`src/rtl/taglist_player.sv`:
```
// taglist_player: fetches a taglist entry by sequence number and steps a ROM address range.
// Optional replay of the range while loop=1 is enabled by defining TAGLIST_PLAYER_LOOP_EN.
module taglist_player #(
    parameter int STEP_DIV = 1
) (
    input  logic        clk_1KHz,
    input  logic        reset,
    input  logic        start,
    input  logic [6:0]  seqSel,
`ifdef TAGLIST_PLAYER_LOOP_EN
    input  logic        loop,
`endif
    output logic [6:0]  ramAddr,
    input  logic [31:0] ramData,
    output logic [9:0]  romAddr,
    output logic        romValid,
    output logic        busy,
    output logic        done,
    output logic        lastRom,
    output logic        error
);
    typedef enum logic [2:0] {IDLE, FETCH, WAIT, CHECK, PLAY, FIN} state_t;
    state_t state, state_nx;
    logic [6:0] sel, seq_num;
    logic [3:0] pad;
    logic [9:0] first, last;
    logic       flag;
    logic [7:0] div;
    logic       bad, step_end, rep;
`ifdef TAGLIST_PLAYER_LOOP_EN
    assign rep = loop;
`else
    assign rep = 1'b0;
`endif
    assign bad      = pad != 4'd0 || seq_num != sel || first > last;
    assign step_end = div == 8'(STEP_DIV - 1);
    assign romValid = state == PLAY;
    assign busy     = state != IDLE;
    assign done     = state == FIN;
    assign lastRom  = done & flag;
    assign error    = state == CHECK && bad;
    always_comb begin
        state_nx = state;
        case (state)
            IDLE:    state_nx = start ? FETCH : IDLE;
            FETCH:   state_nx = WAIT;
            WAIT:    state_nx = CHECK;
            CHECK:   state_nx = bad ? IDLE : PLAY;
            PLAY:    state_nx = step_end && romAddr == last && !rep ? FIN : PLAY;
            default: state_nx = IDLE;
        endcase
    end
    always_ff @(posedge clk_1KHz or posedge reset) begin
        if (reset) state <= IDLE;
        else       state <= state_nx;
    end
    // Datapath: romAddr only moves in CHECK/PLAY so it holds once playback ends.
    always_ff @(posedge clk_1KHz or posedge reset) begin
        if (reset) begin
            sel     <= '0;
            ramAddr <= '0;
            {pad, seq_num, first, last, flag} <= '0;
            romAddr <= '0;
            div     <= '0;
        end else begin
            if (state == IDLE && start) begin
                sel     <= seqSel;
                ramAddr <= seqSel;
            end
            if (state == WAIT) {pad, seq_num, first, last, flag} <= ramData;
            if (state == CHECK && !bad) begin
                romAddr <= first;
                div     <= '0;
            end
            if (state == PLAY) begin
                div <= step_end ? 8'd0 : div + 8'd1;
                if (step_end && romAddr != last) romAddr <= romAddr + 10'd1;
                else if (step_end && rep)        romAddr <= first;
            end
        end
    end
endmodule

```
`config.mk`:
```
export PLATFORM = asap7
export DESIGN_NAME = taglist_player
export DESIGN_NICKNAME = d
export VERILOG_FILES = /design/src/rtl/taglist_player.sv
export SDC_FILE = /design/constraint.sdc
export NUM_CORES = 1
export LEC_CHECK = 0
export BUFFER_PORTS_ARGS = -buffer_cell BUFx2_ASAP7_75t_R
export CAP_MARGIN = 20
export CORE_UTILIZATION = 38
export CORNER = BC
export CTS_CLUSTER_DIAMETER = 8
export DETAILED_ROUTE_END_ITERATION = 10
export PLACE_DENSITY = 0.56
export SKIP_CTS_REPAIR_TIMING = 1
export SLEW_MARGIN = 10
export SYNTH_ARGS = -nofsm -noshare
export SYNTH_HDL_FRONTEND = slang
export SYNTH_SLANG_ARGS = --single-unit
```
`constraint.sdc`:
```
# times in ps, capacitances in fF
create_clock -name clk_1KHz -period 370 [get_ports clk_1KHz]
set_clock_uncertainty 5 [all_clocks]
set_input_delay 37 -clock clk_1KHz [delete_from_list [all_inputs] [get_ports clk_1KHz]]
set_output_delay 37 -clock clk_1KHz [all_outputs]
set_load 1 [all_outputs]
```
; ---- Yosys cells after proc, flatten, opt, wreduce, memory -nomap -nowiden
; Cells that the tools add are included.
[totals]
regBits = 60
inputBits = 42
out_inout_bits = 22
elab_cells = 44
[classes]
n_addsub = 2
magnitude_cmp = 1
n_eq_ne = 8
mux = 10
bitwise_logic = 1
n_reduce_logical = 13
[ops]
columns = op, n
row1 = $mux W10, 3
row2 = $mux W8, 3
row3 = $pmux W3 S5, 1
row4 = $add A10 B1 Y10 const B, 1
row5 = $eq A10 B10 Y1, 1
row6 = $gt A10 B10 Y1, 1
row7 = $ne A10 B10 Y1, 1
row8 = $add A8 B1 Y8 const B, 1
row9 = $logic_not A8 Y1, 1
row10 = $ne A7 B7 Y1, 1
row11 = $eq A3 B2 Y1 const B, 2
row12 = $eq A3 B3 Y1 const B, 2
row13 = $logic_and A1 B1 Y1, 5
row14 = $reduce_bool A4 Y1, 1
row15 = $eq A3 B1 Y1 const B, 1
row16 = $logic_not A3 Y1, 1
row17 = $mux W3, 1
row18 = $reduce_bool A3 Y1, 1
row19 = $logic_or A1 B1 Y1, 2
row20 = $mux W1, 2
row21 = $reduce_bool A2 Y1, 1
row22 = $and A1 B1 Y1, 1
row23 = $logic_not A1 Y1, 1

; ---- Logic depth before layout (Yosys ltp)
; Gate-level depths: netlist of the first run.
[logic_depth]
ltp_word = 8
ltp_mapped = 7
mapped_depth_nobuf = 7

; ---- Worst setup path after synthesis of the first run
; No wires, ideal clock.
[synth_timing]
path_type = register to register
from = reg last[8]
to = reg div[1]
setup_ps = 14.8
arrival_ps = 209.5
required_time_ps = 350.2
setup_slack_ps = 140.7
path_stages_with_launch = 8
path_buffers = 0
period_less_slack_ps = 229.3
cell_sequence = DFFASRHQNx1 -> XNOR2x1 -> AND4x1 -> AND2x2 -> AO32x1 -> OA31x2 -> AND2x4 -> OA31x2
[synth_via]
elab_chain_cells = 5
[synth_rtl]
columns = item, line_no
row1 = start: declaration, 26  ; logic [9:0] first, last;
row2 = start signal: assignment, 70  ; if (state == WAIT) {pad, seq_num, first, last, flag} <= ramData;
row3 = $gt A10 B10 Y1, 35  ; assign bad = pad != 4'd0 || seq_num != sel || first > last;
row4 = $logic_or A1 B1 Y1, 35
row5 = $logic_not A1 Y1, 71  ; if (state == CHECK && !bad) begin
row6 = $logic_and A1 B1 Y1, 71
row7 = $reduce_bool A2 Y1 (no source line), --
row8 = end signal: assignment, 76  ; div <= step_end ? 8'd0 : div + 8'd1;
row9 = end: declaration, 28  ; logic [7:0] div;
; Every way passes these cells.
; A chain may end at the register's enable or synchronous reset.

; ---- Worst setup path after layout of the first run
[layout_timing]
from = reg last[8]
to = out error
[layout_via]
elab_chain_cells = 3
[layout_rtl]
columns = item, line_no
row1 = $gt A10 B10 Y1, 35
row2 = $logic_or A1 B1 Y1, 35
row3 = $logic_and A1 B1 Y1, 41  ; assign error = state == CHECK && bad;
row4 = end: declaration, 20  ; output logic error
; Every way passes these cells.

==> impl_metrics.tcl, run 1 <==
set metrics [dict create \
    fin_nets 544 \
    cp-start-kind "flip-flop" \
    start_util 0.388 \
    grt_max_degree 37 \
    ys_seq_area_frac 0.449 \
    dp_hpwl_um 775 \
    drcViolationCount 0 \
    leakagePower_uw 0.0333 \
    diodes 0 \
    drt_wl_total_um 1030 \
    cts_sinks 60 \
    ios 64 \
    slew_violations 0 \
    io_buffer_count 63 \
    viasPerCell 6.25 \
    hold_path_end "seq_num[2]" \
    final_hold_viol_count 0 \
    powerDensity_nw_per_um2 19600 \
    max_freq_ghz 3.34 \
    clock_path_buffers 2 \
    syn-instance-count 339 \
    crit_type "reg -> out" \
    rows 42 \
    gp_congestion 0.569 \
    clockPowerShare 0.171 \
    final_cell_mix "BUFx2 (102), DFFASRHQNx1 (60), TIEHIx1 (60), OA21x2 (44), NAND2x1 (40)" \
    r2r-start "state[1]" \
    vias 3694 \
    core_um2 130 \
    power_switching_uw 449 \
    synthArstFlopShare 1.00 \
    slew_headroom 0.428 \
    cts-root-buf "BUFx4" \
    comb_power_share 0.475 \
    synth_area_leaders "DFFASRHQNx1 (45%), OA21x2 (8.9%), XNOR2x2 (7.3%)" \
    clk_latency_ps 46 \
    grt_pass1_wl_um 1640 \
    peakVddDrop_mv 5.22 \
    wl_per_cell_um 1.74 \
    numCtsBuffers 9 \
    setup_ws_ps 70.2 \
    required_ps 328 \
    synthFlopType "DFFASRHQNx1" \
    fin_setup_tns_ps 0 \
    path_max_fanout 5 \
    wl_m4_um 64 \
    grt_pass1_vias 3395 \
    area_delta_synth_final_pct 27.5 \
    grt_usage 0.0713 \
    ys_seq_elements 60 \
    worst_slew_pin_slew_ps 183 \
    power_frac_seq 0.354 \
    cts_tree "done" \
    hold_class "in -> reg" \
    worstPathArrival_ps 258 \
    post_route_cells_drive_above_1_share 0.432 \
    fin_crit_ps 300 \
    hold_depth 3 \
    routed-wl-m3_um 469 \
    reg2reg_depth 6 \
    rsz0062_at_grt "false" \
    period_share 0.810 \
    cp-end-kind "primary output" \
    die_y_um 13.5 \
    h-tree-depth 3 \
    ff2ff_setup_slack_ps 120 \
    pre_cts_ws_ps 122 \
    yosysWarnings 1 \
    holdWs_ps 9.88 \
    p_int_uw 819 \
    final_util 0.495 \
    synthDistinctLibCells 40 \
    hp-start "ramData[23]" \
    rr_endpoint "romAddr[1]" \
    clk_pin_slew_ps 17 \
    drt-m2-wl_um 454 \
    finalSetupViolCount 0 \
    ant_nets 0 \
    synth_top_area_cell "DFFASRHQNx1" \
    drtIter0Drc 54 \
    final_common_cell "BUFx2" \
    synth_area_per_cell_um2 0.149 \
    outcome "completed" \
    netlist.area_leader.share 0.449 \
    synth_area_um2 50.7 \
    die_x_um 13.5 \
    grt-ovfl-total 0 \
    maxCapViolCount 0 \
    netSwitchingFraction 0.354 \
    first_pass_iters 4 \
    dieArea_um2 183 \
]
[power groups by stage]
stage	Clock (uW)	Sequential, uW	Combinational (uW)
after floorplan	0	443	532
after global placement	0	456	591
after detailed placement	0	456	595
after CTS	220	450	598
after global routing	228	457	632
final	217	449	603
[registers in the layout (all words and copies together) (netlist names)]
signal	count
pad	4
sel	7
flag	1
last	10
romAddr	10
state	3
first	10
seq_num	7
div	8
[logic make-up (layout without fill, tap and decap cells)]
logic type	after synthesis	in the layout	synth area share
AOI/OAI and AO/OA	95	95	0.213
xor gates and xnor gates	28	28	0.0898
adders and majority gates	1	1	0.00259
buffers and inverters	51	160	0.0512
DFF	60	60	0.449
other	1	60	0.000864
and+or+nand+nor	103	103	0.194
[critical path, stage by stage, from the launching register on]
cell	delay (ps)
DFFASRHQNx1	61
XNOR2x1	23
AND4x1	28
AND2x2	16
AO32x1	25
OAI21x1	14
NAND2x1	13
AND2x2	16
BUFx2	13
[how the worst max path moves through the flow]
stage / startpoint / to / depth (start not counted)
finish: last[8] / error / 8
CTS: last[8] / error / 8
floorplan: last[8] / div[1] / 7
global route: last[8] / error / 8
detailed placement: last[8] / error / 8
global placement: last[8] / error / 8
[routing by layer]
metal | vias up | global-route usage | share of wire
M7 | - | 0 | 0
M6 | 0 | 0 | 0
M5 | 0 | 0.0302 | 0.038
M4 | 42 | 0.0280 | 0.062
M3 | 142 | 0.128 | 0.46
M2 | 2076 | 0.168 | 0.44
M1 | 1434 | - | -
[synthesized netlist by cell type (all sizes together) (2+ instances only)]
| cell | number |
|---|---|
| AND2 | 11 |
| AND3 | 11 |
| AND4 | 15 |
| AND5 | 3 |
| AO21 | 19 |
| AO22 | 8 |
| AO221 | 7 |
| AO32 | 2 |
| BUF | 11 |
| DFFASRHQN | 60 |
| INV | 40 |
| NAND2 | 40 |
| NOR2 | 7 |
| OA21 | 44 |
| OA22 | 2 |
| OA31 | 2 |
| OAI21 | 5 |
| OR2 | 3 |
| OR3 | 8 |
| OR4 | 2 |
| XNOR2 | 27 |
[through the flow]
stage / instances / cell area, um^2 / total power (uW)
floorplan: 398 / 53.2 / 975
CTS: 552 / 61.7 / 1270
global route: 591 / 64.6 / 1320
global placement: 536 / 59.8 / 1050
detailed placement: 536 / 59.8 / 1050
finish: 591 / 64.6 / 1270
[final cells by class]
class                   count  area [um^2]
inverters                  40         1.78
fillers                   697         65.9
clock buffers              12         1.62
flip-flops and latches     60         22.7
tie cells                  60         2.62
repair buffers            104         7.73
multi-input cells         227         25.3
clock inverters             4        0.335
well taps                  84         2.45
(Power assumes the default switching activity.)
==> inputs of run 2 (changes only) <==
--- a/config.mk
+++ b/config.mk
@@ -11,7 +11,7 @@
 export CORNER = BC
 export CTS_CLUSTER_DIAMETER = 8
 export DETAILED_ROUTE_END_ITERATION = 10
-export PLACE_DENSITY = 0.56
+export PLACE_DENSITY = 0.58
 export SKIP_CTS_REPAIR_TIMING = 1
 export SLEW_MARGIN = 10
 export SYNTH_ARGS = -nofsm -noshare
==> constraint.sdc (replaced) <==
# times in ps, capacitances in fF
create_clock -name clk_1KHz -period 243 [get_ports clk_1KHz]
set_clock_uncertainty 5 [all_clocks]
set_input_delay 24.3 -clock clk_1KHz [delete_from_list [all_inputs] [get_ports clk_1KHz]]
set_output_delay 24.3 -clock clk_1KHz [all_outputs]
set_load 1 [all_outputs]
==> run 2 against run 1 <==
The flow now finishes with violations (negative setup slack). Sequential power is 48% higher. Critical path depth stayed put. Via count is 7.8% higher. Cell count is 11% higher. Total power is 60% higher. Critical path type unchanged. Count of clock-buffer cells in the layout is 2 higher. Wire length is 4.2% higher. Core utilization is 3.9 points higher. Design area is 7.9% higher. Largest power group unchanged. Worst setup slack worse by 99 ps.
==> impl_metrics.tcl, run 2 (synthesis results as in run 1) <==
set metrics [dict create \
    cts_tree "done" \
    violations "negative setup slack" \
    period_share 1.12 \
    slowest_stage "DFFASRHQNx1" \
    drtIter0Drc 85 \
    start_util 0.388 \
    final_common_cell "BUFx2" \
    placed_area_um2 60.6 \
    final_util 0.534 \
    holdWs_ps 6.12 \
    crit_type "reg -> out" \
    cts-root-buf "BUFx4" \
    io_buffer_count 63 \
    wl_m4_um 77 \
    reg2reg_depth 9 \
    required_ps 214 \
    finalSetupViolCount 8 \
    grt_max_degree 61 \
    dp_hpwl_um 784 \
    final_hold_viol_count 0 \
    cp_cell_sequence "XNOR2x2 -> AND4x1 -> AND2x2 -> AO32x1 -> OAI21x1 -> NAND2x1 -> AND2x2 -> BUFx3" \
    grt-ovfl-total 0 \
    rows 42 \
    final_cell_mix "BUFx2 (143), DFFASRHQNx1 (60), TIEHIx1 (60), OA21x2 (44), NAND2x1 (40)" \
    drcViolationCount 0 \
    pre_cts_ws_ps 8.24 \
    slew_violations 0 \
    hold_class "in -> reg" \
    cts_sinks 60 \
    cp_slowest_stage_delay_ps 53 \
    power_uw 2030 \
    worst_slew_pin_slew_ps 147 \
    wl_per_cell_um 1.63 \
    clk_latency_ps 45 \
    gp_congestion 0.549 \
    area_delta_synth_final_pct 37.6 \
    max_freq_ghz 3.68 \
    multiInputGateArea_um2 25.3 \
    ios 64 \
    final_area_um2 69.7 \
    cp-end-kind "primary output" \
    cp-start-kind "flip-flop" \
    path_depth 8 \
    grt_usage 0.0710 \
    clk_pin_slew_ps 16 \
    grt_pass1_vias 3308 \
    die_y_um 13.5 \
    vias 3982 \
    maxCapViolCount 0 \
    die_x_um 13.5 \
    leakagePower_uw 0.0371 \
    numCtsBuffers 9 \
    final.fill_count 730 \
    outcome "complete, but fails checks" \
    grt_pass1_wl_um 1630 \
    fin_nets 612 \
    critPathTopFamily "simple AND/OR/NAND/NOR gates" \
    diodes 0 \
    hold_depth 3 \
    fin_crit_ps 272 \
    dieArea_um2 183 \
    viasPerCell 6.05 \
    critPathMostFrequentCell "AND2x2" \
    first_pass_iters 3 \
    setup_ws_ps -28.7 \
    ant_nets 0 \
    drt_wl_total_um 1070 \
    slew_headroom 0.541 \
    path_max_fanout 4 \
    routed-wl-m3_um 498 \
    drt-m2-wl_um 454 \
    seqCellArea_um2 22.7 \
    rsz0062_at_grt "true" \
    post_route_cells_drive_above_1_share 0.502 \
    h-tree-depth 3 \
    worstPathArrival_ps 242 \
    clock_path_buffers 2 \
    core_um2 130 \
    peakVddDrop_mv 7.90 \
    crit_buf_inv 1 \
    powerDensity_nw_per_um2 29100 \
]
==> run 2: cell types whose count changed in the layout (fill, tap and decap cells not counted) <==
cell	change
BUFx12	-2
BUFx2	+41
BUFx3	+29
BUFx4f	+1
BUFx8	+1
INVx1	-1
INVx2	+1
INVx3	-1
INVx4	-1
INVx5	-1
OR3x1	-1
OR3x2	+1
==> run 2: per-stage QoR <==
stage               cells  setup TNS [ps]
global placement      546               0
floorplan             398               0
detailed placement    546               0
finish                658           -58.4
global route          658            -116
CTS                   561           -51.0
==> run 2: cell type report <==
type / count / share of cell area
Multi-Input combinational cell: 227 / 0.363
Sequential cell: 60 / 0.326
Timing Repair Buffer: 172 / 0.189
Tie cell: 60 / 0.0377
Tap cell: 84 / 0.0352
Inverter: 40 / 0.0257
Clock buffer: 14 / 0.0222
Clock inverter: 1 / 0.00105
==> run 2: layer usage <==
metal / global-route usage / vias to the layer above / share of wire
M5: 0.0256 / 0 / 0.036
M4: 0.0263 / 39 / 0.072
M3: 0.129 / 183 / 0.47
M6: 0 / 0 / 0
M2: 0.170 / 2193 / 0.42
M7: 0 / - / 0
M1: - / 1567 / -
==> run 2: worst paths after layout <==
kind | start | to | slack (ps)
min in group asynchronous | reset | last[0] | 9
worst min-delay path | start | sel[3] | 6
worst max-delay path | last[6] | error | -29
worst max register to register | last[9] | romAddr[1] | -7
worst min register to register | pad[0] | pad[0] | 44
max in group asynchronous | reset | first[4] | 185
==> run 2: report_power, final <==
part	total, uW	leakage [uW]	switching (uW)	internal (uW)
sequential	666	0.00691	137	528
clock	284	0.00124	133	152
combinational	1080	0.0290	435	643
==> run 2: tightest hold or removal path, cell delays in order <==
cell	delay (ps)
BUFx2	17
AO21x1	17
OA21x2	11
